File: config.mk
export PLATFORM = ihp-sg13g2
export DESIGN_NAME = fdc_stub
export DESIGN_NICKNAME = d
export VERILOG_FILES = /design/src/rtl/fdc_stub.sv
export SDC_FILE = /design/constraint.sdc
export NUM_CORES = 1
export LEC_CHECK = 0
export BUFFER_PORTS_ARGS = -buffer_cell sg13g2_buf_2
export CAP_MARGIN = 20
export CORE_MARGIN = 20
export CORE_UTILIZATION = 60
export DETAILED_ROUTE_END_ITERATION = 8
export PLACE_DENSITY = 0.86
export SYNTH_ARGS = -nofsm -noshare
export SYNTH_HDL_FRONTEND = slang
export SYNTH_SLANG_ARGS = --single-unit
File: constraint.sdc
create_clock -name clk -period 2 [get_ports clk]
set_input_delay 0.6 -clock clk [delete_from_list [all_inputs] [get_ports clk]]
set_output_delay 0.6 -clock clk [all_outputs]
set_load 0.01 [all_outputs]
File: src/rtl/fdc_stub.sv
// Register-level uPD765 stub for the +3 disk ports (MSR at 0x2FFD, data at 0x3FFD) that always reports no drive/media.
// Optional motor latch at 0x1FFD is enabled by defining FDC_MOTOR_PORT_EN.
module fdc_stub #(
    parameter int NCMD_MAX = 9
) (
    input  logic        clk,
    input  logic        rst,
    input  logic [15:0] a,
    input  logic        iorq_n,
    input  logic        rd_n,
    input  logic        wr_n,
    input  logic [7:0]  din,
    output logic [7:0]  dout,
    output logic        oe,
    output logic        int_pending,
    output logic        motor_on
);

    localparam int CW = (NCMD_MAX > 1) ? $clog2(NCMD_MAX) : 1;

    typedef enum logic [1:0] {
        S_IDLE,
        S_CMD,
        S_RESULT
    } state_t;

    state_t          r_state;
    logic            r_rdAccPrev;
    logic            r_wrAccPrev;
    logic            r_rdData;
    logic            r_wrData;
    logic [7:0]      r_din;
    logic [4:0]      r_op;
    logic [3:0]      r_nparam;
    logic [2:0]      r_nres;
    logic [CW-1:0]   r_cnt;
    logic [2:0]      r_idx;
    logic [2:0]      r_hdus;
    logic [2:0]      r_intHdus;
    logic [7:0]      r_c;
    logic [7:0]      r_h;
    logic [7:0]      r_r;
    logic [7:0]      r_n;
    logic            r_sisInt;
    logic            r_intPending;

    logic            w_sel;
    logic            w_rdAcc;
    logic            w_wrAcc;
    logic            w_rdCommit;
    logic            w_wrCommit;
    logic [3:0]      w_tblParam;
    logic [2:0]      w_tblRes;
    logic [7:0]      w_msr;
    logic [7:0]      w_resByte;
    logic            w_unused;

    assign w_sel      = (a[15:13] == 3'b001) && !a[1] && !iorq_n;
    assign w_rdAcc    = w_sel && !rd_n;
    assign w_wrAcc    = w_sel && !wr_n;
    // Commit on the trailing edge so a stretched strobe produces exactly one event
    assign w_rdCommit = r_rdAccPrev && !w_rdAcc;
    assign w_wrCommit = r_wrAccPrev && !w_wrAcc;
    assign w_unused   = &{1'b0, a[11:2], a[0]};

    always_comb begin
        w_tblParam = 4'd0;
        w_tblRes   = 3'd1;
        case (r_din[4:0])
            5'h03, 5'h0F: begin w_tblParam = 4'd2; w_tblRes = 3'd0; end
            5'h04:        begin w_tblParam = 4'd1; w_tblRes = 3'd1; end
            5'h07:        begin w_tblParam = 4'd1; w_tblRes = 3'd0; end
            5'h08:        begin w_tblParam = 4'd0; w_tblRes = r_intPending ? 3'd2 : 3'd1; end
            5'h0A:        begin w_tblParam = 4'd1; w_tblRes = 3'd7; end
            5'h0D:        begin w_tblParam = 4'd5; w_tblRes = 3'd7; end
            5'h02, 5'h05, 5'h06, 5'h09, 5'h0C, 5'h11, 5'h19, 5'h1D:
                          begin w_tblParam = 4'd8; w_tblRes = 3'd7; end
            default:      begin w_tblParam = 4'd0; w_tblRes = 3'd1; end
        endcase
    end

    always_comb begin
        w_resByte = 8'h80;
        if (r_nres == 3'd7) begin
            case (r_idx)
                3'd0:    w_resByte = 8'h48 | {5'b0, r_hdus};
                3'd3:    w_resByte = r_c;
                3'd4:    w_resByte = r_h;
                3'd5:    w_resByte = r_r;
                3'd6:    w_resByte = r_n;
                default: w_resByte = 8'h00;
            endcase
        end else if (r_op == 5'h04) begin
            w_resByte = 8'h10 | {5'b0, r_hdus};
        end else if (r_op == 5'h08 && r_sisInt) begin
            w_resByte = (r_idx == 3'd0) ? (8'h68 | {5'b0, r_intHdus}) : 8'h00;
        end
    end

    always_comb begin
        w_msr = 8'h80;
        case (r_state)
            S_CMD:    w_msr = 8'h90;
            S_RESULT: w_msr = 8'hD0;
            default:  w_msr = 8'h80;
        endcase
    end

    assign oe          = w_rdAcc;
    assign dout        = !a[12] ? w_msr : ((r_state == S_RESULT) ? w_resByte : 8'hFF);
    assign int_pending = r_intPending;

    always_ff @(posedge clk) begin
        if (rst) begin
            r_state      <= S_IDLE;
            r_rdAccPrev  <= 1'b0;
            r_wrAccPrev  <= 1'b0;
            r_rdData     <= 1'b0;
            r_wrData     <= 1'b0;
            r_din        <= 8'h00;
            r_op         <= 5'h00;
            r_nparam     <= 4'd0;
            r_nres       <= 3'd0;
            r_cnt        <= '0;
            r_idx        <= 3'd0;
            r_hdus       <= 3'd0;
            r_intHdus    <= 3'd0;
            r_c          <= 8'h00;
            r_h          <= 8'h00;
            r_r          <= 8'h00;
            r_n          <= 8'h00;
            r_sisInt     <= 1'b0;
            r_intPending <= 1'b0;
        end else begin
            r_rdAccPrev <= w_rdAcc;
            r_wrAccPrev <= w_wrAcc;
            if (w_rdAcc) begin
                r_rdData <= a[12];
            end
            if (w_wrAcc) begin
                r_wrData <= a[12];
                r_din    <= din;
            end

            if (w_wrCommit && r_wrData) begin
                case (r_state)
                    S_IDLE: begin
                        r_op     <= r_din[4:0];
                        r_nparam <= w_tblParam;
                        r_nres   <= w_tblRes;
                        r_cnt    <= '0;
                        r_idx    <= 3'd0;
                        r_hdus   <= 3'd0;
                        r_c      <= 8'h00;
                        r_h      <= 8'h00;
                        r_r      <= 8'h00;
                        r_n      <= 8'h00;
                        r_sisInt <= (r_din[4:0] == 5'h08) && r_intPending;
                        r_state  <= (w_tblParam == 4'd0) ? S_RESULT : S_CMD;
                    end
                    S_CMD: begin
                        case (int'(r_cnt))
                            0:       r_hdus <= r_din[2:0];
                            1:       r_c    <= r_din;
                            2:       r_h    <= r_din;
                            3:       r_r    <= r_din;
                            4:       r_n    <= r_din;
                            default: ;
                        endcase
                        if (int'(r_cnt) < NCMD_MAX - 1) begin
                            r_cnt <= r_cnt + CW'(1);
                        end
                        if (int'(r_cnt) + 1 >= int'(r_nparam)) begin
                            // Seek/recalibrate "complete" instantly and queue an interrupt
                            if (r_op == 5'h07 || r_op == 5'h0F) begin
                                r_intPending <= 1'b1;
                                r_intHdus    <= (r_cnt == '0) ? r_din[2:0] : r_hdus;
                            end
                            r_idx   <= 3'd0;
                            r_state <= (r_nres == 3'd0) ? S_IDLE : S_RESULT;
                        end
                    end
                    default: ;
                endcase
            end else if (w_rdCommit && r_rdData && r_state == S_RESULT) begin
                if (r_idx == r_nres - 3'd1) begin
                    r_state <= S_IDLE;
                    if (r_sisInt) begin
                        r_intPending <= 1'b0;
                    end
                end else begin
                    r_idx <= r_idx + 3'd1;
                end
            end
        end
    end

`ifdef FDC_MOTOR_PORT_EN
    logic w_motAcc;
    logic r_motAccPrev;
    logic r_motDin;
    logic r_motor;

    assign w_motAcc = (a[15:12] == 4'b0001) && !a[1] && !iorq_n && !wr_n;

    always_ff @(posedge clk) begin
        if (rst) begin
            r_motAccPrev <= 1'b0;
            r_motDin     <= 1'b0;
            r_motor      <= 1'b0;
        end else begin
            r_motAccPrev <= w_motAcc;
            if (w_motAcc) begin
                r_motDin <= din[3];
            end
            if (r_motAccPrev && !w_motAcc) begin
                r_motor <= r_motDin;
            end
        end
    end

    assign motor_on = r_motor;
`else
    assign motor_on = 1'b0;
`endif

endmodule

==> impl_metrics.csv, run 1 <==
group,metric,value,unit
logic_synthesis,synth_comb_area_leader,"simple AND/OR/NAND/NOR gates",
place,place_area,0.00854,mm²
timing,rsz0062_at_grt,"true",
power,switching_power,0.442,mW
hold_path,hold_class,"reg -> reg",
critical_path,rrSetupSlack,0.52,ns
layout,antenna_cells,0,
critical_path,crit_type,"reg -> out",
floorplan,die_w,154,µm
timing,setup_viol,2,
timing,fin_ws,-0.0219,ns
power,ir_drop,5.50,mV
layout,design_area,0.00914,mm²
logic_synthesis,synth_ff_type,"dfrbpq_1",
global_routing,grt_overflow_total,0,
power,p_int,2.61,mW
power,power_frac_seq,0.648,
global_routing,grt_pass1_vias,3893,
timing,tightest_slew,0.394,ns
critical_path,critPathMaxFanout,6,
power,netSwitchingFraction,0.145,
power,clkPwrFrac,0.330,
critical_path,end_kind,"output pin",
drt,wire_per_inst,23.0,µm
cts,root_buffer,"buf_4",
logic_synthesis,synth_cell_type_count,35,
logic_synthesis,yosys_register_bits,73,
global_routing,antenna_found_initial,0,
power,p_comb_frac,0.023,
cts,clock-sinks,73,
outcome,failed_checks,"fanout limit, setup timing",
timing,finalHoldViolations,0,
logic_synthesis,syn_area_per_cell,15.2,µm²
drt,drcViolationCount,0,
critical_path,worstSetupEndpoint,"dout[1]",
global_routing,track_usage,0.0886,
logic_synthesis,synth_warnings,1,
cts,insertion_delay,0.33,ns
global_routing,grt_max_degree,17,
floorplan,nWellTaps,0,
critical_path,r2r_cells,7,
critical_path,startpoint,"r_idx[1]$_SDFFE_PP0P_",
run,maxCapViolCount,0,
critical_path,required,1.40,ns
place,hpwl,11500,µm
critical_path,cp-start-kind,"flop",
drt,vias,3947,
timing,period_needed,2.02,ns
critical_path,r2r_start,"r_cnt[1]$_SDFFE_PP0P_",
place,preCtsSetupSlack,0.0878,ns
power,leakagePower,263,nW
logic_synthesis,synth_largest_area_cell,"dfrbpq_1",
cts,cts.clk_slew.worst_paths,0.03,ns
timing,slew_violations,0,
floorplan,fp.dieH,154,µm
floorplan,rows,29,
cts,cts_tree,"built",
floorplan,dieArea,0.0239,mm²
drt,initialDrtViolationCount,266,
logic_synthesis,synth-compound-area-share,0.150,
outcome,status,"finished with violations",
logic_synthesis,yosysSeqAreaShare,0.455,
timing,slew_headroom,0.843,
logic_synthesis,synthMuxAreaShare,0.0669,
hold_path,hp-start,"r_n[7]$_SDFFE_PP0P_",
drt,vias_per_cell,6.04,
layout,drive_gt1_frac,0.112,
critical_path,timing.rr.end,"r_intHdus[0]$_SDFFE_PP0P_",
floorplan,start_util,0.628,
layout,nNetsFinal,678,
logic_synthesis,synthXorXnorAreaFrac,0.00738,
floorplan,io_pins,40,
logic_synthesis,synth-simple-area-share,0.252,
layout,syn_to_final_growth,16.2,%
place,place_congestion,0.540,
power,cellPowerDensity,334,mW/mm²
timing,max_freq,0.495,GHz
cts,htree_levels,4,
layout,utilization,0.730,
timing,period_share,1.01,
cts,cts_buffer_depth,2,
drt,ant_nets,0,
floorplan,design.core.area,0.0125,mm²
timing,drv_fanout,1,
cts,hold_buffers,0,
cts,cts_buffers,17,
drt,dr.pass1.iters,5,
drt,wl,15000,µm
logic_synthesis,synth_area,0.00787,mm²
logic_synthesis,synth_top_area_frac,0.455,
timing,skew,0.00435,ns
logic_synthesis,syn_inst,519,
logic_synthesis,synth_area_leaders,"dfrbpq_1 45%, mux2_1 6.7%, nand2_1 6.6%, a21oi_1 6.2%, and2_1 4.0%",
global_routing,grt_pass1_wl,24000,µm
critical_path,critPathArrivalTime,1.42,ns
place,portBuffers,27,
-- area by class of cell --
class	instances	area, µm²
Clock buffer	17	392
Sequential cell	73	3590
Tie cell	74	537
Multi-Input combinational cell	382	3790
Timing Repair Buffer	85	709
Clock inverter	7	38.1
Inverter	16	88.9
Fill cell	567	3380
-- cells in the mapped netlist, drive strengths merged, types with 15 or more instances --
cell type and count:
dfrbpq 73, nand2 72, a21oi 54, buf 46
and2 35, o21ai 35, nor2 33, mux2 29
nand2b 26, inv 16, a22oi 15, nor2b 15
-- cell usage in the layout, fill, tap and decap left out, types with 9 or more instances in the layout --
cell / synthesis / final
tiehi: 1 / 73
nand2_1: 72 / 72
dfrbpq_1: 73 / 68
a21oi_1: 54 / 51
buf_1: 28 / 48
o21ai_1: 35 / 35
and2_1: 35 / 34
buf_2: 13 / 34
nor2_1: 32 / 30
mux2_1: 29 / 29
nand2b_1: 26 / 26
inv_1: 16 / 22
buf_8: 2 / 17
a22oi_1: 15 / 15
nor2b_1: 15 / 14
nand3_1: 13 / 13
nor3_1: 12 / 10
a221oi_1: 9 / 9
-- worst max-delay path, stage by stage (launching register included) --
cell and delay (ns):
dfrbpq_2 0.22, nor2_2 0.12, nand2_1 0.14, o21ai_1 0.21
a221oi_1 0.15, o21ai_1 0.12, buf_2 0.11
-- power by group through the flow --
stage          Combinational (mW)  Sequential, mW  Clock [mW]
3_5_place_dp               0.0647            2.00           0
6_report                   0.0690            1.98        1.01
2_1_floorplan              0.0395            2.00           0
4_1_cts                    0.0654            1.98        1.03
5_1_grt                    0.0774            1.98        1.08
3_3_place_gp               0.0629            2.00           0
-- sequential cells by signal (all words and copies together) (netlist names) --
name         flops
r_c              8
int_pending      1
r_nparam         4
r_op             5
r_h              8
r_rdData         1
r_idx            3
r_nres           3
r_wrAccPrev      1
r_state          2
r_n              8
r_cnt            4
r_hdus           3
r_sisInt         1
r_wrData         1
r_rdAccPrev      1
r_din            8
r_intHdus        3
r_r              8
-- cell families (layout without fill, tap and decap cells) --
family | after synthesis | after routing
DFF | 73 | 73
and+or+nand+nor | 230 | 230
muxes | 29 | 29
xor gates and xnor gates | 4 | 4
other | 2 | 74
AOI/OAI and AO/OA | 119 | 119
buffers and inverters | 62 | 125
-- metal layers --
metal,GRT usage,routed length [µm],share of wire
Metal5,0,76,0.0051
Metal4,0.00424,940,0.062
Metal3,0.137,6510,0.43
Metal2,0.224,7520,0.50
-- through the flow --
stage | hold WS, ns | cells | total power [mW] | TNS [ns]
2_1_floorplan | 0.266 | 591 | 2.04 | 0
3_3_place_gp | 0.281 | 619 | 2.06 | 0
3_5_place_dp | 0.288 | 619 | 2.06 | 0
4_1_cts | 0.301 | 652 | 3.07 | -0.0521
5_1_grt | 0.316 | 654 | 3.14 | -0.669
6_report | 0.303 | 654 | 3.05 | -0.0420
-- worst min-delay path by stage --
stage | end | slack [ns] | cells after the start
floorplan | r_intHdus[1]$_SDFFE_PP0P_ | 0.27 | 2
global placement | r_intHdus[2]$_SDFFE_PP0P_ | 0.28 | 2
detailed placement | r_intHdus[2]$_SDFFE_PP0P_ | 0.29 | 2
CTS | r_n[5]$_SDFFE_PP0P_ | 0.30 | 2
global route | r_r[5]$_SDFFE_PP0P_ | 0.32 | 2
finish | r_n[7]$_SDFFE_PP0P_ | 0.30 | 2
-- repair_timing --
action                                  CTS  global route
endpoints found under the setup margin    8             8
pin swaps                                 7            11
gates resized for setup                  16             7
setup buffers                             9             3
Note: power is estimated with default switching activity, not from simulation.
==> run 2, diff against run 1 <==
Settings changed: ABC_AREA set to 1, CTS_CLUSTER_SIZE set to 6, PLACE_DENSITY 0.86 to 0.87.
==> impl_metrics.csv, run 2 <==
group,metric,value,unit
outcome,status,"finished with violations",
outcome,failed_checks,"fanout limit, setup timing",
critical_path,worstSetupEndpoint,"dout[0]",
timing,tightest_slew,0.280,ns
timing,final.setup.tns,-0.000338,ns
drt,dr.pass1.iters,5,
timing,rsz0062_at_grt,"true",
logic_synthesis,yosys_register_bits,73,
layout,design_area,0.00908,mm²
cts,cts_buffers,17,
logic_synthesis,yosys-top-cells-count,"86 x nand2_1, 73 x dfrbpq_1, 68 x a21oi_1",
cts,cts.clk_slew.worst_paths,0.04,ns
place,hpwl,11000,µm
place,place_congestion,0.528,
critical_path,timing.rr.end,"r_state[0]$_SDFFE_PP0P_",
drt,vias_per_cell,5.79,
logic_synthesis,synth_area_leaders,"dfrbpq_1 48%, nand2_1 8.3%, a21oi_1 8.2%, o21ai_1 6.4%, nor2_1 5.4%",
logic_synthesis,synth_largest_area_cell,"dfrbpq_1",
power,clkPwrFrac,0.330,
critical_path,rrSetupSlack,0.13,ns
critical_path,path_cells,"inv_4 > nand2_2 > nor2_2 > nand2_2 > o21ai_1 > buf_2 > a221oi_1 > nor2_1 > buf_2",
layout,final.fill_count,475,
layout,utilization,0.770,
cts,hold_buffers,0,
critical_path,critPathArrivalTime,1.40,ns
floorplan,io_pins,40,
layout,final_common_cell,"nand2_1",
critical_path,r2r_start,"r_nres[1]$_SDFFE_PP0P_",
timing,drv_fanout,1,
layout,instances_no_fill,701,
global_routing,grt_pass1_vias,3804,
layout,drive_gt1_frac,0.158,
global_routing,antenna_found_initial,0,
critical_path,cp_slowest_stage_delay,0.22,ns
power,p_int,2.61,mW
logic_synthesis,synth_ff_type,"dfrbpq_1",
drt,ant_nets,0,
power,leakagePower,228,nW
timing,holdWs,0.288,ns
floorplan,dieArea,0.0230,mm²
power,switching_power,0.459,mW
place,preCtsSetupSlack,0.169,ns
hold_path,hold_class,"reg -> reg",
cts,clock-sinks,73,
logic_synthesis,synth_warnings,1,
logic_synthesis,synth_cell_type_count,29,
run,maxCapViolCount,0,
hold_path,whs_path_depth,2,
floorplan,die_w,152,µm
cts,insertion_delay,0.33,ns
logic_synthesis,yosysSeqAreaShare,0.477,
floorplan,start_util,0.636,
layout,nNetsFinal,725,
critical_path,r2r_cells,21,
drt,drcViolationCount,0,
drt,vias,4056,
critical_path,end_kind,"output pin",
logic_synthesis,syn_inst,537,
critical_path,crit_slowest_cell,"dfrbpq_2",
logic_synthesis,synth_area,0.00750,mm²
logic_synthesis,synth_top_area_frac,0.477,
drt,wire_per_inst,21.4,µm
logic_synthesis,syn_area_per_cell,14.0,µm²
critical_path,required,1.40,ns
place,dp_cells,646,
global_routing,grt_max_degree,17,
logic_synthesis,synthMostInstantiatedCell,"nand2_1",
drt,wl,15000,µm
global_routing,track_usage,0.0852,
cts,root_buffer,"buf_4",
power,p_total,3.07,mW
floorplan,fp.dieH,152,µm
cts,cts_tree,"built",
place,portBuffers,27,
timing,finalHoldViolations,0,
power,cellPowerDensity,338,mW/mm²
timing,period_needed,2.00,ns
drt,initialDrtViolationCount,256,
power,netSwitchingFraction,0.149,
timing,skew,0.00649,ns
timing,slew_violations,0,
global_routing,grt_pass1_wl,23000,µm
timing,slew_headroom,0.888,
floorplan,nWellTaps,0,
global_routing,grt_overflow_total,0,
cts,cts_buffer_depth,2,
critical_path,startpoint,"r_idx[0]$_SDFFE_PP0P_",
layout,antenna_cells,0,
timing,setup_viol,1,
critical_path,crit_type,"reg -> out",
critical_path,critPathMaxFanout,5,
power,ir_drop,4.12,mV
timing,period_share,1.00,
timing,fin_ws,-0.000338,ns
critical_path,cp-start-kind,"flop",
power,p_comb_frac,0.025,
floorplan,design.core.area,0.0118,mm²
layout,mostFrequentLayoutCells,"82 x nand2_1, 73 x tiehi, 68 x inv_1",
power,power_frac_seq,0.644,
floorplan,rows,28,
place,place_area,0.00828,mm²
layout,syn_to_final_growth,21.1,%
cts,htree_levels,4,
timing,max_freq,0.500,GHz
## run 2: worst min path at each step
stage                                   start                   to  slack, ns
after floorplan           r_r[3]$_SDFFE_PP0P_  r_r[3]$_SDFFE_PP0P_       0.27
after global placement    r_r[5]$_SDFFE_PP0P_  r_r[5]$_SDFFE_PP0P_       0.28
after detailed placement  r_c[0]$_SDFFE_PP0P_  r_c[0]$_SDFFE_PP0P_       0.28
after CTS                 r_h[4]$_SDFFE_PP0P_  r_h[4]$_SDFFE_PP0P_       0.29
after global routing      r_h[4]$_SDFFE_PP0P_  r_h[4]$_SDFFE_PP0P_       0.30
final                     r_c[2]$_SDFFE_PP0P_  r_c[2]$_SDFFE_PP0P_       0.29
## run 2: logic make-up after synthesis
group           count (synthesis)  synth area share
other cells                     2           0.00194
buf+inv                        93            0.0832
simple gates                  220             0.247
compound gates                145             0.183
flops                          73             0.477
xor+xnor                        4           0.00774
## run 2: power groups by stage
stage          clock, mW  combinational (mW)  sequential (mW)
5_1_grt             1.09              0.0871             1.98
3_5_place_dp           0              0.0740             2.00
3_3_place_gp           0              0.0723             2.00
6_report            1.02              0.0783             1.98
4_1_cts             1.02              0.0746             1.98
2_1_floorplan          0              0.0456             2.00
## run 2: layout make-up
class	count	area (µm²)	share of cell area
sequential	73	3590	0.395
multi-input combinational	369	3350	0.369
timing repair buffer	91	760	0.0837
tie	74	537	0.0591
inverter	70	412	0.0454
clock buffer	17	392	0.0432
clock inverter	7	38.1	0.00420
## run 2: layer usage
metal   GRT usage  part of all wire  routed length (µm)
Metal5          0                 0                   0
Metal2      0.218              0.51                7640
Metal3      0.130              0.42                6300
Metal4    0.00354             0.072                1080
## run 2: worst max-delay path, delay by kind of cell, from the launching register on
family,cells,cell delay [ns]
buf+inv,3,0.28
simple gates,4,0.35
compound gates,2,0.20
flops,1,0.22
## run 2: timing repair
action / in CTS / in global routing
setup endpoints to repair: 8 / 8
pin swaps: 6 / 18
setup buffers: 7 / 25
resized for setup: 16 / 23
==> run 3, diff against run 2 <==
Settings changed: CAP_MARGIN 20 to not set.
Clock period 2 ns to 2.1 ns, I/O delays scaled along.
==> impl_metrics.csv, run 3 (synthesis gave the netlist of run 2 again) <==
group,metric,value,unit
outcome,status,"finished with violations",
outcome,failed_checks,"fanout limit",
layout,utilization,0.756,
floorplan,dieArea,0.0230,mm²
layout,final_common_cell,"nand2_1",
cts,cts_tree,"built",
layout,syn_to_final_growth,18.8,%
critical_path,timing.rr.end,"r_idx[1]$_SDFFE_PP0P_",
timing,period_needed,2.07,ns
timing,setup_viol,0,
floorplan,design.core.area,0.0118,mm²
drt,wl_metal4,1230,µm
power,clkPwrFrac,0.332,
layout,final.fill_count,527,
hold_path,hp-start,"r_h[2]$_SDFFE_PP0P_",
power,p_int,2.49,mW
drt,ant_nets,0,
timing,slew_violations,0,
timing,drv_fanout,1,
drt,drcViolationCount,0,
cts,cts.clk_slew.worst_paths,0.04,ns
power,p_total,2.93,mW
timing,period_share,0.987,
hold_path,hold_class,"reg -> reg",
floorplan,start_util,0.636,
drt,dr.pass1.iters,5,
place,portBuffers,27,
timing,skew,0.00358,ns
critical_path,r2r_cells,12,
power,switching_power,0.441,mW
global_routing,grt_pass1_vias,3826,
global_routing,grtUsagemetal4,0.00157,
timing,final.setup.tns,0,ns
cts,clock-sinks,73,
drt,wl,15200,µm
power,p_comb_frac,0.026,
critical_path,cp-start-kind,"flop",
critical_path,critPathArrivalTime,1.44,ns
hold_path,hold_end,"r_h[2]$_SDFFE_PP0P_",
layout,nNetsFinal,709,
power,ir_drop,2.77,mV
drt,wl_metal2,7460,µm
global_routing,grt_overflow_total,0,
place,hpwl,11400,µm
critical_path,r2r_start,"r_cnt[0]$_SDFFE_PP0P_",
global_routing,grt_pass1_wl,23900,µm
cts,cts_buffer_depth,2,
timing,finalHoldViolations,0,
drt,wl_metal3,6450,µm
power,cellPowerDensity,329,mW/mm²
cts,insertion_delay,0.34,ns
critical_path,crit_type,"reg -> out",
timing,tightest_slew,0.287,ns
place,place_congestion,0.533,
cts,htree_levels,4,
drt,initialDrtViolationCount,401,
layout,drive_gt1_frac,0.146,
global_routing,use_metal2,0.234,
floorplan,nWellTaps,0,
global_routing,antenna_found_initial,0,
power,power_frac_seq,0.643,
drt,vias_per_cell,6.04,
drt,wire_per_inst,22.1,µm
power,leakagePower,227,nW
critical_path,critPathMaxFanout,7,
floorplan,io_pins,40,
layout,antenna_cells,0,
timing,slew_headroom,0.886,
global_routing,grtUsagemetal3,0.136,
cts,cts_buffers,17,
cts,hold_buffers,0,
global_routing,grt_max_degree,17,
global_routing,top_usage_layer,"Metal2",
floorplan,die_w,152,µm
run,maxCapViolCount,0,
drt,vias,4137,
global_routing,track_usage,0.0898,
critical_path,rrSetupSlack,0.59,ns
cts,root_buffer,"buf_4",
hold_path,whs_path_depth,2,
floorplan,rows,28,
timing,holdWs,0.291,ns
power,netSwitchingFraction,0.151,
layout,mostFrequentLayoutCells,"83 x nand2_1, 73 x tiehi, 70 x inv_1",
floorplan,fp.dieH,152,µm
critical_path,required,1.47,ns
critical_path,end_kind,"output pin",
timing,max_freq,0.482,GHz
[run 3: power by group through the flow]
stage               clock network, mW  registers [mW]  logic (mW)
floorplan                           0            1.90      0.0434
global placement                    0            1.90      0.0692
detailed placement                  0            1.90      0.0713
CTS                             0.982            1.88      0.0716
global route                     1.04            1.88      0.0840
finish                          0.972            1.88      0.0751
[run 3: worst max path at each step]
stage	from	end	slack, ns	depth (start not counted)
2_1_floorplan	a[13]	r_n[1]$_SDFFE_PP0P_	0.47	12
3_3_place_gp	a[12]	dout[6]	0.27	7
3_5_place_dp	a[13]	r_n[5]$_SDFFE_PP0P_	0.24	11
4_1_cts	r_nres[1]$_SDFFE_PP0P_	dout[2]	0.001	8
5_1_grt	r_idx[2]$_SDFFE_PP0P_	dout[4]	-0.06	8
6_report	r_idx[2]$_SDFFE_PP0P_	dout[6]	0.03	8
[run 3: layout make-up]
cell class                 count  area (µm²)  area share
multi-input combinational    369        3320       0.373
tie                           74         537      0.0603
timing repair buffer          75         639      0.0717
sequential                    73        3590       0.403
clock buffer                  17         392      0.0440
clock inverter                 7        38.1     0.00428
inverter                      70         397      0.0446
[run 3: timing repair]
action,4_1_cts,5_1_grt
setup endpoints to repair,8,8
setup buffers,1,13
gates resized for setup,8,15
pin swaps,2,6
[run 3: metrics by stage]
step | setup slack [ns] | std cells | area [µm²]
2_1_floorplan | 0.471 | 609 | 8020
3_3_place_gp | 0.268 | 648 | 8290
3_5_place_dp | 0.244 | 648 | 8290
4_1_cts | 0.00128 | 673 | 8750
5_1_grt | -0.0586 | 685 | 8910
6_report | 0.0264 | 685 | 8910
[run 3: worst max-delay path: stages (launching register included)]
cell and delay, ns:
dfrbpq_2 0.22, inv_2 0.08, nor3_1 0.17, buf_4 0.16, buf_8 0.08, a22oi_1 0.05, a21o_1 0.14, a21oi_1 0.09
buf_2 0.11
[run 3: routing by layer]
| layer | part of all wire | vias to the layer above |
|---|---|---|
| Metal3 | 0.42 | 229 |
| Metal4 | 0.081 | 2 |
| Metal5 | 0.0027 | - |
| Metal1 | - | 2037 |
| Metal2 | 0.49 | 1869 |
